--- src/rtl/imem_loader_if.sv ---
// Instruction-RAM write port: the loader drives it, the RAM/fetch side receives it.
interface imem_loader_if;
    logic        imem_we;
    logic [7:0]  imem_addr;
    logic [31:0] imem_wdata;

    modport master (output imem_we, imem_addr, imem_wdata);
    modport slave  (input  imem_we, imem_addr, imem_wdata);
endinterface

--- src/rtl/imem_loader.sv ---
// UART (8N1) program loader: SYNC/LEN/data/CSUM frame -> 32-bit instruction RAM writes, core held meanwhile.
// Write strobe 1 cycle after a word's last byte completes; no backpressure, the RAM must accept every write.
module imem_loader #(
    parameter int CLKS_PER_BIT = 434,
    parameter int MAX_WORDS    = 64
) (
    input  logic          clk,
    input  logic          rst,
    input  logic          rx,
    imem_loader_if.master imem,
    output logic          core_hold,
    output logic          done,
    output logic          err
);
    localparam int            CW       = $clog2(CLKS_PER_BIT);
    localparam logic [CW-1:0] CNT_HALF = CW'(CLKS_PER_BIT / 2);
    localparam logic [CW-1:0] CNT_LAST = CW'(CLKS_PER_BIT - 1);
    localparam logic [7:0]    SYNC     = 8'hA5;
    localparam logic [7:0]    LEN_MAX  = 8'(MAX_WORDS);

    typedef enum logic [1:0] {RX_IDLE, RX_START, RX_DATA, RX_STOP} rx_state_t;
    typedef enum logic [1:0] {WAIT_SYNC, GET_LEN, GET_DATA, GET_CSUM} frm_state_t;

    logic rx_meta, rx_s, rx_prev;

    always_ff @(posedge clk or posedge rst) begin
        if (rst) begin
            rx_meta <= 1'b1;
            rx_s    <= 1'b1;
            rx_prev <= 1'b1;
        end else begin
            rx_meta <= rx;
            rx_s    <= rx_meta;
            rx_prev <= rx_s;
        end
    end

    rx_state_t     rx_state, rx_state_nxt;
    logic [CW-1:0] cnt, cnt_nxt;
    logic [2:0]    bit_idx, bit_idx_nxt;
    logic [7:0]    shreg, shreg_nxt;
    logic          byte_vld, byte_ferr;

    always_ff @(posedge clk or posedge rst) begin
        if (rst) begin
            rx_state <= RX_IDLE;
            cnt      <= '0;
            bit_idx  <= '0;
            shreg    <= '0;
        end else begin
            rx_state <= rx_state_nxt;
            cnt      <= cnt_nxt;
            bit_idx  <= bit_idx_nxt;
            shreg    <= shreg_nxt;
        end
    end

    // Start re-check lands one cycle past the half-bit so a glitch shorter than
    // half a bit is rejected; every later sample is a whole bit further on.
    always_comb begin
        rx_state_nxt = rx_state;
        cnt_nxt      = cnt;
        bit_idx_nxt  = bit_idx;
        shreg_nxt    = shreg;
        byte_vld     = 1'b0;
        byte_ferr    = 1'b0;
        case (rx_state)
            RX_IDLE: begin
                if (rx_prev && !rx_s) begin
                    rx_state_nxt = RX_START;
                    cnt_nxt      = '0;
                end
            end
            RX_START: begin
                if (cnt == CNT_HALF) begin
                    cnt_nxt      = '0;
                    bit_idx_nxt  = '0;
                    rx_state_nxt = rx_s ? RX_IDLE : RX_DATA;
                end else begin
                    cnt_nxt = cnt + 1'b1;
                end
            end
            RX_DATA: begin
                if (cnt == CNT_LAST) begin
                    cnt_nxt     = '0;
                    shreg_nxt   = {rx_s, shreg[7:1]};
                    bit_idx_nxt = bit_idx + 3'd1;
                    if (bit_idx == 3'd7) rx_state_nxt = RX_STOP;
                end else begin
                    cnt_nxt = cnt + 1'b1;
                end
            end
            RX_STOP: begin
                if (cnt == CNT_LAST) begin
                    byte_vld     = rx_s;
                    byte_ferr    = !rx_s;
                    cnt_nxt      = '0;
                    rx_state_nxt = RX_IDLE;
                end else begin
                    cnt_nxt = cnt + 1'b1;
                end
            end
            default: rx_state_nxt = RX_IDLE;
        endcase
    end

    frm_state_t  state, state_nxt;
    logic [7:0]  len, len_nxt, word_idx, word_idx_nxt, csum, csum_nxt;
    logic [1:0]  byte_idx, byte_idx_nxt;
    logic [23:0] asm_word, asm_word_nxt;
    logic        we_q, we_nxt, hold_q, hold_nxt, done_q, done_nxt, err_q, err_nxt;
    logic [7:0]  addr_q, addr_nxt;
    logic [31:0] wdata_q, wdata_nxt;

    always_ff @(posedge clk or posedge rst) begin
        if (rst) begin
            state    <= WAIT_SYNC;
            len      <= '0;
            word_idx <= '0;
            csum     <= '0;
            byte_idx <= '0;
            asm_word <= '0;
            we_q     <= 1'b0;
            addr_q   <= '0;
            wdata_q  <= '0;
            hold_q   <= 1'b0;
            done_q   <= 1'b0;
            err_q    <= 1'b0;
        end else begin
            state    <= state_nxt;
            len      <= len_nxt;
            word_idx <= word_idx_nxt;
            csum     <= csum_nxt;
            byte_idx <= byte_idx_nxt;
            asm_word <= asm_word_nxt;
            we_q     <= we_nxt;
            addr_q   <= addr_nxt;
            wdata_q  <= wdata_nxt;
            hold_q   <= hold_nxt;
            done_q   <= done_nxt;
            err_q    <= err_nxt;
        end
    end

    always_comb begin
        state_nxt    = state;
        len_nxt      = len;
        word_idx_nxt = word_idx;
        csum_nxt     = csum;
        byte_idx_nxt = byte_idx;
        asm_word_nxt = asm_word;
        we_nxt       = 1'b0;
        addr_nxt     = addr_q;
        wdata_nxt    = wdata_q;
        hold_nxt     = hold_q;
        done_nxt     = done_q;
        err_nxt      = err_q;
        if (byte_ferr && state != WAIT_SYNC) begin
            err_nxt   = 1'b1;
            state_nxt = WAIT_SYNC;
        end else if (byte_vld) begin
            case (state)
                WAIT_SYNC: begin
                    if (shreg == SYNC) begin
                        done_nxt     = 1'b0;
                        err_nxt      = 1'b0;
                        hold_nxt     = 1'b1;
                        word_idx_nxt = '0;
                        byte_idx_nxt = '0;
                        csum_nxt     = '0;
                        state_nxt    = GET_LEN;
                    end
                end
                GET_LEN: begin
                    if (shreg == 8'd0 || shreg > LEN_MAX) begin
                        err_nxt   = 1'b1;
                        state_nxt = WAIT_SYNC;
                    end else begin
                        len_nxt   = shreg;
                        state_nxt = GET_DATA;
                    end
                end
                GET_DATA: begin
                    csum_nxt     = csum ^ shreg;
                    byte_idx_nxt = byte_idx + 2'd1;
                    case (byte_idx)
                        2'd0: asm_word_nxt[7:0]   = shreg;
                        2'd1: asm_word_nxt[15:8]  = shreg;
                        2'd2: asm_word_nxt[23:16] = shreg;
                        default: begin
                            we_nxt       = 1'b1;
                            addr_nxt     = {word_idx[5:0], 2'b00};
                            wdata_nxt    = {shreg, asm_word};
                            word_idx_nxt = word_idx + 8'd1;
                            if (word_idx == len - 8'd1) state_nxt = GET_CSUM;
                        end
                    endcase
                end
                GET_CSUM: begin
                    if (shreg == csum) begin
                        done_nxt = 1'b1;
                        hold_nxt = 1'b0;
                    end else begin
                        err_nxt = 1'b1;
                    end
                    state_nxt = WAIT_SYNC;
                end
                default: state_nxt = WAIT_SYNC;
            endcase
        end
    end

    assign imem.imem_we    = we_q;
    assign imem.imem_addr  = addr_q;
    assign imem.imem_wdata = wdata_q;
    assign core_hold       = hold_q;
    assign done            = done_q;
    assign err             = err_q;
endmodule
--- src/flat_wrapper.sv ---
// flat-port wrapper written by rule: the top's interface ports become plain ports
module imem_loader_flat 
#(
    parameter int CLKS_PER_BIT = 434,
    parameter int MAX_WORDS    = 64
)
  (clk, rst, rx, core_hold, done, err, imem_imem_we, imem_imem_addr, imem_imem_wdata);
  imem_loader_if imem_i ();
  input  logic clk;
  input  logic rst;
  input  logic rx;
  output logic core_hold;
  output logic done;
  output logic err;
  output wire logic [$bits(imem_i.imem_we)-1:0] imem_imem_we;
  output wire logic [$bits(imem_i.imem_addr)-1:0] imem_imem_addr;
  output wire logic [$bits(imem_i.imem_wdata)-1:0] imem_imem_wdata;
  assign imem_imem_we = imem_i.imem_we;
  assign imem_imem_addr = imem_i.imem_addr;
  assign imem_imem_wdata = imem_i.imem_wdata;
  imem_loader #(.CLKS_PER_BIT(CLKS_PER_BIT), .MAX_WORDS(MAX_WORDS)) u_core (.clk(clk), .rst(rst), .rx(rx), .imem(imem_i), .core_hold(core_hold), .done(done), .err(err));
endmodule
--- config.mk ---
export PLATFORM = ihp-sg13g2
export DESIGN_NAME = imem_loader_flat
export DESIGN_NICKNAME = d
export VERILOG_FILES = /design/src/rtl/imem_loader_if.sv /design/src/rtl/imem_loader.sv /design/src/flat_wrapper.sv
export SDC_FILE = /design/constraint.sdc
export NUM_CORES = 1
export LEC_CHECK = 0
export ABC_AREA = 1
export BUFFER_PORTS_ARGS = -buffer_cell sg13g2_buf_2
export CORE_MARGIN = 20
export CORE_UTILIZATION = 31
export CTS_CLUSTER_DIAMETER = 80
export CTS_CLUSTER_SIZE = 5
export DETAILED_ROUTE_END_ITERATION = 10
export GPL_TIMING_DRIVEN = 0
export PLACE_DENSITY = 0.6
export SLEW_MARGIN = 10
export SYNTH_ARGS = -nofsm -noshare
export SYNTH_HDL_FRONTEND = slang
export SYNTH_SLANG_ARGS = --single-unit
--- constraint.sdc ---
create_clock -name clk -period 6.35 [get_ports clk]
set_clock_uncertainty 0.2 [all_clocks]
set_input_delay 0.3175 -clock clk [delete_from_list [all_inputs] [get_ports clk]]
set_output_delay 0.3175 -clock clk [all_outputs]
set_load 0.01 [all_outputs]
--- ihp-sg13g2_excerpts/config.mk ---
# Some lines of ihp-sg13g2/config.mk
# The design's config.mk overrides what is set with ?=.
export DONT_USE_CELLS += \
sg13g2_lgcp_1 \
sg13g2_sighold \
sg13g2_slgcp_1 \
sg13g2_dfrbp_2
export CORE_MARGIN ?= 17.5
export PLACE_DENSITY ?= 0.65
export MIN_ROUTING_LAYER    ?= Metal2
export MAX_ROUTING_LAYER    ?= Metal5
--- ihp-sg13g2_excerpts/tech.lef ---
# Some lines of ihp-sg13g2/lef/sg13g2_tech.lef
LAYER Metal1
  TYPE ROUTING ;
  DIRECTION HORIZONTAL ;
  PITCH 0.42 ;
  WIDTH 0.16 ;
END Metal1
LAYER Metal2
  TYPE ROUTING ;
  DIRECTION VERTICAL ;
  PITCH 0.48 ;
  WIDTH 0.20 ;
END Metal2
LAYER Metal3
  TYPE ROUTING ;
  DIRECTION HORIZONTAL ;
  PITCH 0.42 ;
  WIDTH 0.20 ;
END Metal3
LAYER Metal4
  TYPE ROUTING ;
  DIRECTION VERTICAL ;
  PITCH 0.48 ;
  WIDTH 0.20 ;
END Metal4
LAYER Metal5
  TYPE ROUTING ;
  DIRECTION HORIZONTAL ;
  PITCH 0.42 ;
  WIDTH 0.20 ;
END Metal5
# Some lines of ihp-sg13g2/lef/sg13g2_stdcell.lef
SITE CoreSite
  CLASS CORE ;
  SIZE 0.48 BY 3.78 ;
END CoreSite
--- ihp-sg13g2_excerpts/setRC.tcl ---
# Some lines of ihp-sg13g2/setRC.tcl
# kohm/um and pF/um, for estimates until the routed wires are extracted.
set_layer_rc -layer Metal2 -resistance 2.53519E-03 -capacitance 1.69121E-04
set_layer_rc -layer Metal3 -resistance 1.54329E-03 -capacitance 1.82832E-04
set_layer_rc -layer Metal4 -resistance 6.31424E-04 -capacitance 1.66454E-04
set_layer_rc -layer Metal5 -resistance 6.84051E-04 -capacitance 8.57431E-05
set_wire_rc -signal -resistance 2.07259E-03 -capacitance 1.73072E-04
set_wire_rc -clock -resistance 2.48603E-03 -capacitance 1.44812E-04
--- ihp-sg13g2_excerpts/cells.lib ---
/* Parts of the Liberty data used for synthesis and timing (excerpt, values as in the source).
   Cells: for some kinds of gate, the type with the most total area after synthesis of the first
   run. Some cells of the worst setup path after layout of the first run are included. Some of that
   path's arcs have their delay table, with only the index points near the path's slews and loads.
   Everything else is left out. */
/* ihp-sg13g2/lib/sg13g2_stdcell_typ_1p20V_25C.lib */
library (sg13g2_stdcell_typ_1p20V_25C) {
  delay_model : table_lookup;
  capacitive_load_unit (1,pf);
  leakage_power_unit : "1pW";
  time_unit : "1ns";
  voltage_unit : "1V";
  input_threshold_pct_fall : 50;
  input_threshold_pct_rise : 50;
  nom_temperature : 25;
  nom_voltage : 1.2;
  output_threshold_pct_fall : 50;
  output_threshold_pct_rise : 50;
  slew_lower_threshold_pct_fall : 20;
  slew_lower_threshold_pct_rise : 20;
  slew_upper_threshold_pct_fall : 80;
  slew_upper_threshold_pct_rise : 80;
  operating_conditions (sg13g2_stdcell_typ_1p20V_25C) {
    process : 1;
    temperature : 25;
    voltage : 1.2;
  }
  lu_table_template (TIMING_DELAY_7x7ds1) {
    variable_1 : input_net_transition;
    variable_2 : total_output_net_capacitance;
  }
  cell (sg13g2_buf_1) {
    area : 7.2576;
    pin (X) {
      direction : "output";
      function : "A";
      timing () {
        related_pin : "A";
        timing_sense : positive_unate;
        timing_type : combinational;
        cell_fall (TIMING_DELAY_7x7ds1) {
          index_1 ("0.0186, 0.0966");
          index_2 ("0.001, 0.0234, 0.039");
          values ( \
            "0.0526983, 0.107891, 0.142774", \
            "0.0854813, 0.142136, 0.177085" \
          );
        }
      }
    }
    pin (A) {
      direction : "input";
      capacitance : 0.00226339;
    }
  }
  cell (sg13g2_dfrbpq_1) {
    area : 48.9888;
    cell_leakage_power : 510.516;
    pin (Q) {
      direction : "output";
      function : "IQ";
      timing () {
        related_pin : "CLK";
        timing_sense : non_unate;
        timing_type : rising_edge;
        cell_rise (TIMING_DELAY_7x7ds1) {
          index_1 ("0.0186, 0.0966");
          index_2 ("0.0234, 0.039, 0.0648");
          values ( \
            "0.221556, 0.264872, 0.336742", \
            "0.259702, 0.303134, 0.374646" \
          );
        }
      }
    }
    pin (CLK) {
      direction : "input";
      capacitance : 0.00276968;
    }
    pin (D) {
      direction : "input";
      capacitance : 0.00141962;
    }
    pin (RESET_B) {
      direction : "input";
      capacitance : 0.00508666;
    }
    ff (IQ,IQN) {
      clear : "RESET_B'";
      clocked_on : "CLK";
      next_state : "D";
    }
  }
  cell (sg13g2_mux2_1) {
    area : 18.144;
    cell_leakage_power : 246.339;
    pin (X) {
      direction : "output";
      function : "(!S*A0)+(S*A1)";
    }
    pin (A0) {
      direction : "input";
      capacitance : 0.00278055;
    }
    pin (A1) {
      direction : "input";
      capacitance : 0.00288461;
    }
    pin (S) {
      direction : "input";
      capacitance : 0.00505031;
    }
  }
  cell (sg13g2_nand2_1) {
    area : 7.2576;
    cell_leakage_power : 81.2456;
    pin (Y) {
      direction : "output";
      function : "!(A*B)";
    }
    pin (A) {
      direction : "input";
      capacitance : 0.00288593;
    }
    pin (B) {
      direction : "input";
      capacitance : 0.00297812;
    }
  }
  cell (sg13g2_nand2_2) {
    area : 10.8864;
    pin (Y) {
      direction : "output";
      function : "!(A*B)";
      timing () {
        related_pin : "B";
        timing_sense : negative_unate;
        timing_type : combinational;
        cell_fall (TIMING_DELAY_7x7ds1) {
          index_1 ("0.174, 0.3294");
          index_2 ("0.001, 0.0468");
          values ( \
            "0.0707263, 0.201703", \
            "0.0874377, 0.253501" \
          );
        }
      }
    }
    pin (A) {
      direction : "input";
      capacitance : 0.00559162;
    }
    pin (B) {
      direction : "input";
      capacitance : 0.00571313;
    }
  }
  cell (sg13g2_o21ai_1) {
    area : 9.072;
    cell_leakage_power : 126.64;
    pin (Y) {
      direction : "output";
      function : "!((A1+A2)*B1)";
      timing () {
        related_pin : "A2";
        timing_sense : negative_unate;
        timing_type : combinational;
        cell_rise (TIMING_DELAY_7x7ds1) {
          index_1 ("0.0966, 0.174");
          index_2 ("0.001, 0.0234");
          values ( \
            "0.0878974, 0.251992", \
            "0.108542, 0.286795" \
          );
        }
      }
    }
    pin (A1) {
      direction : "input";
      capacitance : 0.00337155;
    }
    pin (A2) {
      direction : "input";
      capacitance : 0.0033406;
    }
    pin (B1) {
      direction : "input";
      capacitance : 0.00320963;
    }
  }
}
# Cells and area after synthesis of the first run, for the excerpt's cell types

Instances and area:

| library cell     | number | total area (um^2) |
|---|---|---|
| dfrbpq_1         | 119    | 5829.7 |
| nand2_1          | 124    | 899.9 |
| o21ai_1          | 74     | 671.3 |
| mux2_1           | 24     | 435.5 |
| buf_1            | 8      | 58.1 |
| nand2_2          | 2      | 21.8 |
| other types (26) | 217    | 1979.4 |
| total            | 568    | 9895.7 |

# Cell delays on the worst setup path of the routed design of the first run

Extracted parasitics: loads include the wires, and delays are computed at the effective capacitance, not at the whole load.

Path type: reg2reg
Launch clock arrival: 0.3555 ns

Arcs:

| library cell | timing arc | transitions | input wire delay (ns) | input slew (ns) | fanout | load (pF) | arc delay (ns) |
|---|---|---|---|---|---|---|---|
| dfrbpq_1     | CLK->Q     | rise->rise  | 0.0000                | 0.0228          | 5      | 0.0270    | 0.2336 |
| inv_4        | A->Y       | rise->fall  | 0.0002                | 0.1154          | 3      | 0.0130    | 0.0458 |
| nor4_2       | B->Y       | fall->rise  | 0.0000                | 0.0309          | 4      | 0.0193    | 0.2201 |
| nand2_2      | B->Y       | rise->fall  | 0.0003                | 0.2134          | 3      | 0.0162    | 0.1214 |
| nor3_2       | C->Y       | fall->rise  | 0.0002                | 0.0811          | 3      | 0.0156    | 0.1325 |
| nand2_2      | A->Y       | rise->fall  | 0.0002                | 0.1345          | 3      | 0.0279    | 0.1321 |
| nor2_2       | B->Y       | fall->rise  | 0.0007                | 0.1107          | 4      | 0.0230    | 0.1367 |
| buf_8        | A->X       | rise->rise  | 0.0002                | 0.1234          | 3      | 0.0136    | 0.1073 |
| buf_1        | A->X       | rise->rise  | 0.0001                | 0.0254          | 8      | 0.0446    | 0.1770 |
| nand3_1      | A->Y       | rise->fall  | 0.0003                | 0.1864          | 1      | 0.0078    | 0.1391 |
| buf_4        | A->X       | fall->fall  | 0.0001                | 0.1096          | 7      | 0.0414    | 0.1320 |
| buf_8        | A->X       | fall->fall  | 0.0012                | 0.0472          | 3      | 0.0124    | 0.0807 |
| buf_1        | A->X       | fall->fall  | 0.0000                | 0.0212          | 8      | 0.0339    | 0.1324 |
| o21ai_1      | A2->Y      | fall->rise  | 0.0002                | 0.1103          | 1      | 0.0028    | 0.1045 |

Data arrival time: 2.2545 ns
Required time: 6.3815 ns
Setup slack: 4.1270 ns

==> metrics.md, run 1 <==
| Metric | Value |
|---|---|
| DR vias/cell | between 5 and 6 |
| Max-slew headroom | 0.891 |
| Worst Hold Path EP | u_core.rx_prev$_DFF_PP1_ |
| Main flop type after synthesis | dfrbpq_1 |
| Routed len/inst | about 26 µm |
| Worst Hold Depth | 0 |
| GRT Total Usage | 0.0521 |
| Clock sinks | approximately 120 |
| CP startpoint kind | flip-flop |
| Final hold violation count | 0 |
| Multi-input logic area | 3290 µm² |
| Period Utilization, post-route | 0.350 |
| Status | finished, violations left |
| Number of max-cap violations | 0 |
| Initial Utilization | 0.320 |
| Worst IR Drop VDD | slightly above 3 mV |
| Power per cell area | around 180 nW/µm² |
| Clock Pin Slew Worst Setup and Hold Paths | roughly 0.02 ns |
| Fmax | ~450 MHz |
| Worst slew pin tran | about 0.27 ns |
| RR Endpoint | u_core.asm_word[12]$_DFFE_PP0P_ |
| N_diodes | 0 |
| Post-route insts no fill | 708 |
| CP Class | reg -> reg |
| Fin crit period | between 2 and 2.5 ns |
| Layout cell share with drive strength beyond 1 | 0.168 |
| Final Wtd Congestion | ~0.49 |
| Slew Limit Fails | 0 |
| DRC viols | 0 |
| Count of final setup violators | 0 |
| Worst path required time | ~6.4 ns |
| CTS Root Cell | buf_8 |
| Hold_ws | 0.0720 ns |
| Netlist Area Pre-Place | 9900 µm² |
| Hold path startpoint | u_core.rx_s$_DFF_PP1_ |
| Yosys warns | 1 |
| Dpl ws | ~4.1 ns |
| Post-synthesis sequential area ratio | 0.589 |
| Register-to-Register Path Depth | 13 |
| Crit end category | flip-flop |
| Die area | 47,800 µm² |
| Gate Count Post-Synth | approximately 570 |
| Number of global-route vias before repair | 4,360 |
| Final setup TNS | 0 ns |
| Register area | 5830 µm² |
| Pin count of the biggest net entering global routing | 17 |
| Post-synthesis area per instance | 17.4 µm² |
| Area growth syn-to-layout | 22.7% |
| Critical Path AT | 2.25 ns |
| CTS tree | built |
| DP HPWL | ~13,000 µm |
| Buffers added on ports | 44 |
| Most instantiated cells after synthesis | 124 x nand2_1, 119 x dfrbpq_1, 74 x o21ai_1 |
| CTS H-tree depth | 5 |
| Tap Cells | 0 |
| First-pass GRT wire length | 28,500 µm |
| Leakage | ~1300 nW |
| Worst-path maximum fanout | 8 |
| Layout Nets | ~700 |
| RSZ-0062 raised after global routing | false |
| Failing checks | fanout limit |
| Placed cells | about 650 |
| Worst reg-to-reg setup slack | slightly above 4 ns |
| Yosys top cell by area | dfrbpq_1 |
| Row count | 46 |
| Initial antenna violation count | 0 |
| Most frequent cell after synthesis | nand2_1 |
| Skew-Pair Late Insertion Delay | between 0.3 and 0.4 ns |
| Final WL | about 18,000 µm |
| Cts bufs inserted | 49 |
| Yosys cell types | 32 |
| Gr ovfl total | 0 |
| Initial detailed-routing violation count | between 100 and 150 |
| Vias | a little over 4,000 |
| Filler cell count | roughly 1,900 |
| Clock Tree Buf Depth | 3 |
| Max-fanout violation count | 1 |
| Die W | 219 µm |
| Worst hold path class | reg -> reg |
| Chip height | between 200 and 250 µm |
| Launch point of the worst reg-to-reg path | u_core.cnt[0]$_DFFE_PP0P_ |
| Share of the synthesized area in the top cell type | 0.589 |
| Core Util, Final | 0.392 |
| FF+latch count, synth | 119 |
| Largest cells by area after synthesis | dfrbpq_1 59%, nand2_1 9.1%, o21ai_1 6.8% |
| Drt first pass iters | 4 |
| Post_cts resized | 0 |
| Post-route worst setup slack | approximately 4.1 ns |
| CORE AREA | ~31,000 µm² |
| Post-route antenna net violation count | 0 |
| IO Pins | between 40 and 50 |
logic make-up after synthesis:
| family | count (synthesis) | synth area share |
|---|---|---|
| AO/OA/AOI/OAI | 93 | 0.0862 |
| XOR/XNOR | 14 | 0.0205 |
| buffers and inverters | 91 | 0.0772 |
| flip-flops | 119 | 0.589 |
| multiplexers | 24 | 0.0440 |
| other | 1 | 0.000733 |
| AND/OR/NAND/NOR | 226 | 0.182 |
worst max-delay path by stage:
stage	from	end	depth (start not counted)	slack (ns)
3_5_place_dp	u_core.cnt[0]$_DFFE_PP0P_	u_core.asm_word[8]$_DFFE_PP0P_	13	4.13
2_1_floorplan	rst	u_core.asm_word[0]$_DFFE_PP0P_	1	3.59
5_1_grt	u_core.state[1]$_DFFE_PP0P_	u_core.asm_word[15]$_DFFE_PP0P_	12	3.94
3_3_place_gp	rst	u_core.imem.imem_addr[4]$_DFFE_PP0P_	2	2.67
4_1_cts	u_core.cnt[0]$_DFFE_PP0P_	u_core.asm_word[8]$_DFFE_PP0P_	13	4.14
6_report	u_core.cnt[0]$_DFFE_PP0P_	u_core.asm_word[12]$_DFFE_PP0P_	13	4.13
layer usage:
layer,track usage,part of all wire,up-vias,wire (µm)
Metal1,-,-,2220,-
Metal2,0.124,0.52,1871,9610
Metal3,0.0884,0.46,45,8550
Metal4,0,0.014,0,262
Metal5,0,0,-,0
worst max-delay path, cell delays in order, from the launching register on:
cell and delay [ns]:
dfrbpq_1 0.23, inv_4 0.05, nor4_2 0.22, nand2_2 0.12
nor3_2 0.13, nand2_2 0.13, nor2_2 0.14, buf_8 0.11
buf_1 0.18, nand3_1 0.14, buf_4 0.13, buf_8 0.08
buf_1 0.13, o21ai_1 0.10
area by class of cell:
cell class | count | share of cell area
plain buffers | 23 | 0.0317
clock buffers | 49 | 0.124
clock inverters | 9 | 0.00403
inverters | 68 | 0.0312
multi-input cells | 357 | 0.271
flip-flops and latches | 119 | 0.480
tie cells | 2 | 0.00120
repair buffers | 81 | 0.0565
where the power goes:
group | total [mW] | switching, mW | internal, mW
logic | 0.0725 | 0.0490 | 0.0235
clock network | 1.04 | 0.291 | 0.749
registers | 1.06 | 0.0136 | 1.05
total | 2.17 | 0.353 | 1.82
state kept, by name, indices dropped and copies added (netlist names), 2 cells and up:
| signal | count |
|---|---|
| u_core.len | 8 |
| u_core.asm_word | 24 |
| u_core.imem.imem_addr | 6 |
| u_core.rx_state | 2 |
| u_core.bit_idx | 3 |
| u_core.imem.imem_wdata | 32 |
| u_core.shreg | 8 |
| u_core.word_idx | 8 |
| u_core.csum | 8 |
| u_core.byte_idx | 2 |
| u_core.cnt | 9 |
| u_core.state | 2 |
layout by cell type, fill, tap and decap left out:
cell | netlist | layout
nand2_1 | 124 | 124
dfrbpq_1 | 119 | 119
inv_1 | 65 | 74
o21ai_1 | 74 | 74
buf_2 | 2 | 46
buf_1 | 8 | 43
buf_8 | 3 | 36
nor2_1 | 35 | 35
nand3_1 | 24 | 24
mux2_1 | 24 | 24
nor3_1 | 23 | 23
buf_16 | 3 | 19
a21oi_1 | 16 | 16
xor2_1 | 9 | 9
buf_4 | 7 | 7
xnor2_1 | 5 | 5
nand2b_1 | 4 | 4
nand4_1 | 3 | 3
inv_2 | 2 | 2
nand2_2 | 2 | 2
nor2_2 | 2 | 2
and2_1 | 2 | 2
nor2b_1 | 2 | 2
a22oi_1 | 2 | 2
tielo | 1 | 2
dlygate4sd3_1 | 0 | 2
inv_4 | 1 | 1
nor4_2 | 1 | 1
nor3_2 | 1 | 1
nor2b_2 | 1 | 1
nor4_1 | 1 | 1
nand3b_1 | 1 | 1
a21oi_2 | 1 | 1
metrics by stage:
stage          power [mW]  area (µm²)
3_3_place_gp         1.14       10300
5_1_grt              2.24       12100
6_report             2.17       12100
4_1_cts              2.19       12100
2_1_floorplan        1.12        9900
3_5_place_dp         1.14       10600
what timing repair did:
item / in CTS / in global routing
hold buffers: 2 / 0
endpoints found under the hold margin: 2 / 0
setup buffers: 0 / 0
No activity file was read; power rests on OpenSTA's default activity.
==> run 2: changes to the inputs <==
--- a/config.mk
+++ b/config.mk
@@ -5,7 +5,7 @@
 export SDC_FILE = /design/constraint.sdc
 export NUM_CORES = 1
 export LEC_CHECK = 0
-export ABC_AREA = 1
+export ABC_AREA = 0
 export BUFFER_PORTS_ARGS = -buffer_cell sg13g2_buf_2
 export CORE_MARGIN = 20
 export CORE_UTILIZATION = 31
@@ -13,7 +13,7 @@
 export CTS_CLUSTER_SIZE = 5
 export DETAILED_ROUTE_END_ITERATION = 10
 export GPL_TIMING_DRIVEN = 0
-export PLACE_DENSITY = 0.6
+export PLACE_DENSITY = 0.61
 export SLEW_MARGIN = 10
 export SYNTH_ARGS = -nofsm -noshare
 export SYNTH_HDL_FRONTEND = slang
==> constraint.sdc (replaced) <==
create_clock -name clk -period 2 [get_ports clk]
set_clock_uncertainty 0.2 [all_clocks]
set_input_delay 0.1 -clock clk [delete_from_list [all_inputs] [get_ports clk]]
set_output_delay 0.1 -clock clk [all_outputs]
set_load 0.01 [all_outputs]
==> metrics.md, run 2 <==
| Metric | Value |
|---|---|
| Metal3 wire length | 8620 µm (+0.87%) |
| Power per cell area | 540 nW/µm² (+200%) |
| Yosys cell types | 31 (-3.1%) |
| Worst IR Drop VDD | 9.07 mV (+190%) |
| Initial Utilization | 0.315 (-0.00412) |
| Die area | 48,600 µm² (+1.6%) |
| Layout cell share with drive strength beyond 1 | 0.193 (+0.0253) |
| Row count | 47 (+2.2%) |
| Number of max-cap violations | 0 (unchanged) |
| Main flop type after synthesis | dfrbpq_1 |
| Multi-input logic area | 3790 µm² (+15%) |
| DR vias/cell | 6.23 (+6.6%) |
| Buffers added on ports | 44 (unchanged) |
| DRC viols | 0 (unchanged) |
| Initial detailed-routing violation count | 150 (+10%) |
| Critical Path AT | 1.91 ns (-0.34 ns) |
| Routed len/inst | 28.4 µm (+9.0%) |
| Yosys top cell by area | dfrbpq_1 |
| CTS Root Cell | buf_8 |
| GRT Total Usage | 0.0523 (+0.000225) |
| Crit end category | flip-flop |
| CP Class | reg -> reg |
| CORE AREA | 32,000 µm² (+3.3%) |
| Final hold violation count | 0 (unchanged) |
| Clock Pin Slew Worst Setup and Hold Paths | 0.02 ns (about the same) |
| Hold_ws | 0.0497 ns (-0.0223 ns) |
| Leakage | 1300 nW (+3.2%) |
| Chip height | 220 µm (+0.79%) |
| Max reg flops | 32 (unchanged) |
| Worst slew pin tran | 0.313 ns (+0.0399 ns) |
| Fin crit period | 1.87 ns (-0.353 ns) |
| Dpl ws | -0.485 ns (-4.62 ns) |
| Most frequent cells in the layout | 117 x dfrbpq_1, 80 x mux2_1, 78 x buf_1, 55 x buf_2, 43 x o21ai_1 |
| Layout Nets | 658 (-6.5%) |
| Pin count of the biggest net entering global routing | 17 (unchanged) |
| Netlist Area Pre-Place | 10,100 µm² (+1.9%) |
| Final Wtd Congestion | 0.478 (-1.9%) |
| Status | finished, violations left |
| CP startpoint kind | flip-flop |
| Period Utilization, post-route | 0.935 (+0.585) |
| IO Pins | 47 (unchanged) |
| Most instantiated cells after synthesis | 119 x dfrbpq_1, 80 x mux2_1, 43 x o21ai_1 |
| Post-route worst setup slack | 0.130 ns (-4.00 ns) |
| Count of final setup violators | 0 (unchanged) |
| CTS tree | built |
| CTS H-tree depth | 5 (unchanged) |
| Post-synthesis sequential area ratio | 0.578 (-0.0112) |
| N_diodes | 0 (unchanged) |
| Slew Limit Fails | 0 (unchanged) |
| Metal4 routed WL | 339 µm (+29%) |
| FF+latch count, synth | 119 (unchanged) |
| Metal2 WL | 9810 µm (+2.1%) |
| Drt first pass iters | 4 (unchanged) |
| Gate Count Post-Synth | 496 (-13%) |
| Cts bufs inserted | 49 (unchanged) |
| Gr ovfl total | 0 (unchanged) |
| Yosys warns | 1 (unchanged) |
| Worst path required time | 2.04 ns (-4.34 ns) |
| Tap Cells | 0 (unchanged) |
| Skew-Pair Late Insertion Delay | 0.36 ns (about the same) |
| Register area | 5830 µm² (about the same) |
| Filler cell count | 1,933 (+1.9%) |
| Final WL | 18,800 µm (+1.9%) |
| Worst hold path class | reg -> reg |
| Worst-path maximum fanout | 8 (unchanged) |
| Max-fanout violation count | 1 (unchanged) |
| Number of global-route vias before repair | 4,341 (-0.44%) |
| Largest cells by area after synthesis | dfrbpq_1 58%, mux2_1 14%, o21ai_1 3.9% |
| First-pass GRT wire length | 29,000 µm (+1.8%) |
| Share of the synthesized area in the top cell type | 0.578 (-0.0112) |
| Post-route antenna net violation count | 0 (unchanged) |
| Fmax | 535 MHz (+19%) |
| Vias | 4,123 (-0.31%) |
| Core Util, Final | 0.395 (+0.00288) |
| Clock Tree Buf Depth | 3 (unchanged) |
| Initial antenna violation count | 0 (unchanged) |
| Post-synthesis area per instance | 20.3 µm² (+17%) |
| Die W | 220 µm (+0.79%) |
| Area growth syn-to-layout | 25.2% |
| Max-slew headroom | 0.875 (-0.0159) |
| DP HPWL | 13,500 µm (+2.3%) |
| Commonest non-fill, non-tap cell in the layout | dfrbpq_1 |
| Failing checks | fanout limit |
| Most frequent cell after synthesis | dfrbpq_1 |
| Clock sinks | 119 (unchanged) |
[run 2: changes by cell type in the layout (fill, tap and decap cells not counted), moves of 9 or more]
cell	previous run	this run
nand2b_1	4	14
a21o_1	0	10
inv_1	74	23
nor3_1	23	10
buf_2	46	55
nand2_1	124	24
buf_1	43	78
nand3_1	24	6
mux2_1	24	80
o21ai_1	74	43
[run 2: per-layer routing]
metal | part of all wire | up-vias | global-route usage
Metal1 | - | 2138 | -
Metal2 | 0.52 | 1918 | 0.126
Metal3 | 0.46 | 67 | 0.0872
Metal4 | 0.018 | 0 | 0
Metal5 | 0 | - | 0
[run 2: path summary, 6_finish.rpt]
path / startpoint / to / slack, ns / cells after the start
setup / recovery: u_core.shreg[0]$_DFFE_PP0P_ / u_core.done$_DFFE_PP0P_ / 0.13 / 9
min in group asynchronous: rst / u_core.word_idx[6]$_DFFE_PP0P_ / 0.28 / 4
hold reg to reg: u_core.rx_s$_DFF_PP1_ / u_core.rx_prev$_DFF_PP1_ / 0.05 / 0
hold / removal: u_core.rx_s$_DFF_PP1_ / u_core.rx_prev$_DFF_PP1_ / 0.05 / 0
max in group asynchronous: rst / u_core.csum[2]$_DFFE_PP0P_ / 0.49 / 7
setup reg to reg: u_core.shreg[0]$_DFFE_PP0P_ / u_core.done$_DFFE_PP0P_ / 0.13 / 9
[run 2: power breakdown]
part,internal [mW],switching [mW],total [mW]
registers,3.29,0.0262,3.31
clock network,2.38,0.930,3.31
logic,0.0747,0.129,0.204
[run 2: kinds of logic (layout without fill, tap and decap cells)]
family / after synthesis / after routing / share of synthesized area
AO/OA/AOI/OAI: 72 / 72 / 0.0692
XOR/XNOR: 22 / 22 / 0.0317
buffers and inverters: 60 / 225 / 0.0478
flip-flops: 119 / 119 / 0.578
multiplexers: 80 / 80 / 0.144
other: 1 / 2 / 0.000719
AND/OR/NAND/NOR: 142 / 142 / 0.129
[run 2: critical path: stages (launching register included)]
cell and delay [ns]:
dfrbpq_1 0.18, buf_1 0.11, buf_1 0.25, xor2_1 0.12, nor4_1 0.20, nand4_1 0.20
buf_1 0.16, or3_1 0.16, a21oi_1 0.09, a21o_1 0.08
[run 2: what timing repair did]
item                       CTS  global route
pin swaps                    5             5
gates resized for setup      8            16
hold buffers                 4             0
setup endpoints to repair   33            44
hold endpoints to repair     4             0
setup buffers                4            11
gates cloned                 0             0
[run 2: final cells by class]
type / count / share of cell area
tie: 2 / 0.00115
inverter: 18 / 0.00862
buffer: 42 / 0.0317
timing repair buffer: 107 / 0.0737
multi-input combinational: 316 / 0.300
sequential: 119 / 0.462
clock inverter: 9 / 0.00388
clock buffer: 49 / 0.119
[run 2: stage by stage]
| step | instance area, µm² | total power, mW | TNS, ns | cells |
|---|---|---|---|---|
| 6_report | 12600 | 6.83 | 0 | 662 |
| 3_5_place_dp | 10800 | 3.52 | -6.98 | 585 |
| 3_3_place_gp | 10500 | 3.51 | -0.0419 | 541 |
| 4_1_cts | 12500 | 6.85 | 0 | 651 |
| 2_1_floorplan | 10100 | 3.47 | 0 | 497 |
| 5_1_grt | 12600 | 7.01 | -0.0128 | 662 |
==> run 3: changes to the inputs <==
--- a/config.mk
+++ b/config.mk
@@ -14,7 +14,8 @@
 export DETAILED_ROUTE_END_ITERATION = 10
 export GPL_TIMING_DRIVEN = 0
 export PLACE_DENSITY = 0.61
-export SLEW_MARGIN = 10
+export RECOVER_POWER = 100
+export SLEW_MARGIN = 20
 export SYNTH_ARGS = -nofsm -noshare
 export SYNTH_HDL_FRONTEND = slang
 export SYNTH_SLANG_ARGS = --single-unit
==> metrics.md, run 3 (synthesis results as in run 2) <==
| Metric | Value |
|---|---|
| IO Pins | 47 (unchanged) |
| Drt first pass iters | 4 (unchanged) |
| Post-route antenna net violation count | 0 (unchanged) |
| Final setup TNS | 0 ns (unchanged) |
| Worst path required time | 2.04 ns (about the same) |
| Initial Utilization | 0.315 (unchanged) |
| GR Layer Usage Metal4 | 0 (unchanged) |
| Worst slew pin tran | 0.314 ns (+0.00171 ns) |
| Die area | 48,600 µm² (unchanged) |
| Worst Hold Path EP | u_core.rx_prev$_DFF_PP1_ |
| Final hold violation count | 0 (unchanged) |
| CP startpoint kind | flip-flop |
| Critical Path Slowest Stage Cell | buf_1 |
| Worst-path maximum fanout | 8 (unchanged) |
| Critical-path cell list | buf_1 -> buf_4 -> nor4_2 -> nand4_1 -> buf_1 -> buf_4 -> nor2_2 -> buf_1 -> buf_1 -> buf_1 -> mux2_1 |
| Number of max-cap violations | 0 (unchanged) |
| Number of global-route vias before repair | 4,341 (unchanged) |
| CP Class | reg -> reg |
| GRT busiest layer | Metal2 |
| Fmax | 525 MHz (-1.8%) |
| Commonest non-fill, non-tap cell in the layout | buf_1 |
| Clock Tree Buf Depth | 3 (unchanged) |
| Hold path startpoint | u_core.rx_s$_DFF_PP1_ |
| Initial detailed-routing violation count | 176 (+17%) |
| Worst Hold Depth | 0 (unchanged) |
| Leakage | 1300 nW (about the same) |
| Skew-Pair Late Insertion Delay | 0.36 ns (about the same) |
| Gr ovfl total | 0 (unchanged) |
| Failing checks | fanout limit |
| Area growth syn-to-layout | 24.2% |
| Die W | 220 µm (unchanged) |
| Pin count of the biggest net entering global routing | 17 (unchanged) |
| DP HPWL | 13,500 µm (unchanged) |
| Fin crit period | 1.90 ns (+0.0334 ns) |
| Metal3 Use GR | 0.0872 (unchanged) |
| Count of final setup violators | 0 (unchanged) |
| Routed len/inst | 28.4 µm (about the same) |
| Design area | 12,500 µm² (-0.81%) |
| Cts bufs inserted | 49 (unchanged) |
| Largest stage delay, worst path | 0.23 ns (-0.02 ns) |
| Layout cell share with drive strength beyond 1 | 0.122 (-0.0710) |
| Final Wtd Congestion | 0.478 (unchanged) |
| Crit end category | flip-flop |
| Initial antenna violation count | 0 (unchanged) |
| Register-to-Register Path Depth | 11 (+2) |
| CORE AREA | 32,000 µm² (unchanged) |
| Worst reg-to-reg setup slack | 0.1 ns (-0.03 ns) |
| Buffers added on ports | 44 (unchanged) |
| Vias | 4,163 (+0.97%) |
| Tap Cells | 0 (unchanged) |
| Placed Instance Area | 10,800 µm² (unchanged) |
| Max-fanout violation count | 1 (unchanged) |
| Status | finished, violations left |
| CTS tree | built |
| RR Endpoint | u_core.imem.imem_wdata[26]$_DFFE_PP0P_ |
| Slew Limit Fails | 0 (unchanged) |
| DR vias/cell | 6.29 (+0.97%) |
| Chip height | 220 µm (unchanged) |
| Power per cell area | 545 nW/µm² (+0.80%) |
| Max reg flops | 32 (unchanged) |
| Row count | 47 (unchanged) |
| GRT Total Usage | 0.0523 (unchanged) |
| CP most frequent cell | buf_1 |
| Layout Nets | 658 (unchanged) |
| N_diodes | 0 (unchanged) |
| Metal2 Resource Use GR | 0.126 (unchanged) |
| Hold_ws | 0.0494 ns (-0.000312 ns) |
| Core Util, Final | 0.392 (-0.00318) |
| Critical Path AT | 1.95 ns (+0.04 ns) |
| First-pass GRT wire length | 29,000 µm (unchanged) |
| Launch point of the worst reg-to-reg path | u_core.state[0]$_DFFE_PP0P_ |
| DRC viols | 0 (unchanged) |
| Clock sinks | 119 (unchanged) |
| Period Utilization, post-route | 0.952 (+0.0167) |
| Delay-heaviest family, CP | buffers and inverters |
| Max-slew headroom | 0.875 (about the same) |
| Worst hold path class | reg -> reg |
| Worst IR Drop VDD | 9.03 mV (-0.45%) |
| CTS Root Cell | buf_8 |
| Final WL | 18,800 µm (about the same) |
| Clock Pin Slew Worst Setup and Hold Paths | 0.02 ns (about the same) |
| CTS H-tree depth | 5 (unchanged) |
| Most frequent cells in the layout | 124 x buf_1, 117 x dfrbpq_1, 80 x mux2_1, 43 x o21ai_1, 36 x buf_8 |
| Worst path bufs/invs | 7 (+4) |
==> run 3: cell count changes in the layout (fill, tap and decap cells not counted) <==
cell / change
buf_4: -3
buf_2: -43
inv_1: +1
inv_2: -1
buf_1: +46
==> run 3: repair_timing <==
action / in CTS / in global routing
hold buffers: 4 / 0
setup buffers: 4 / 11
resized for setup: 8 / 16
hold endpoints to repair: 4 / 0
pin swaps: 5 / 5
endpoints found under the setup margin: 33 / 44
==> run 3: area by class of cell <==
class,count,area (µm²)
clock buffers,49,1500
fillers,1956,19400
multi-input cells,316,3790
inverters,18,107
tie cells,2,14.5
plain buffers,42,383
clock inverters,9,49.0
flip-flops and latches,119,5830
repair buffers,107,849
==> run 3: per-stage QoR <==
step                      total power [mW]  setup slack, ns  std cells
after global routing                  7.01          -0.0128        662
final                                 6.82           0.0965        662
after global placement                3.51         -0.00504        541
after CTS                             6.85           0.0145        651
after floorplan                       3.47            0.390        497
after detailed placement              3.52           -0.485        585
==> run 3: worst max path at each step <==
stage	startpoint	endpoint	slack, ns	depth (start not counted)
2_1_floorplan	u_core.cnt[5]$_DFFE_PP0P_	u_core.asm_word[0]$_DFFE_PP0P_	0.39	8
3_3_place_gp	rst	u_core.asm_word[12]$_DFFE_PP0P_	-0.005	2
3_5_place_dp	u_core.cnt[0]$_DFFE_PP0P_	u_core.imem.imem_wdata[9]$_DFFE_PP0P_	-0.49	11
4_1_cts	u_core.state[0]$_DFFE_PP0P_	u_core.imem.imem_wdata[9]$_DFFE_PP0P_	0.01	12
5_1_grt	u_core.shreg[0]$_DFFE_PP0P_	u_core.done$_DFFE_PP0P_	-0.01	9
6_report	u_core.state[0]$_DFFE_PP0P_	u_core.imem.imem_wdata[26]$_DFFE_PP0P_	0.1	11
==> run 3: power breakdown <==
group / internal [mW] / switching (mW)
clock: 2.38 / 0.930
combinational: 0.0746 / 0.129
sequential: 3.29 / 0.0261
==> run 3: routing by layer <==
metal   part of all wire  wire length, µm  vias to the layer above
Metal3              0.46             8560                       86
Metal5            0.0019               35                        -
Metal1                 -                -                     2139
Metal4             0.014              263                       10
Metal2              0.53             9930                     1928
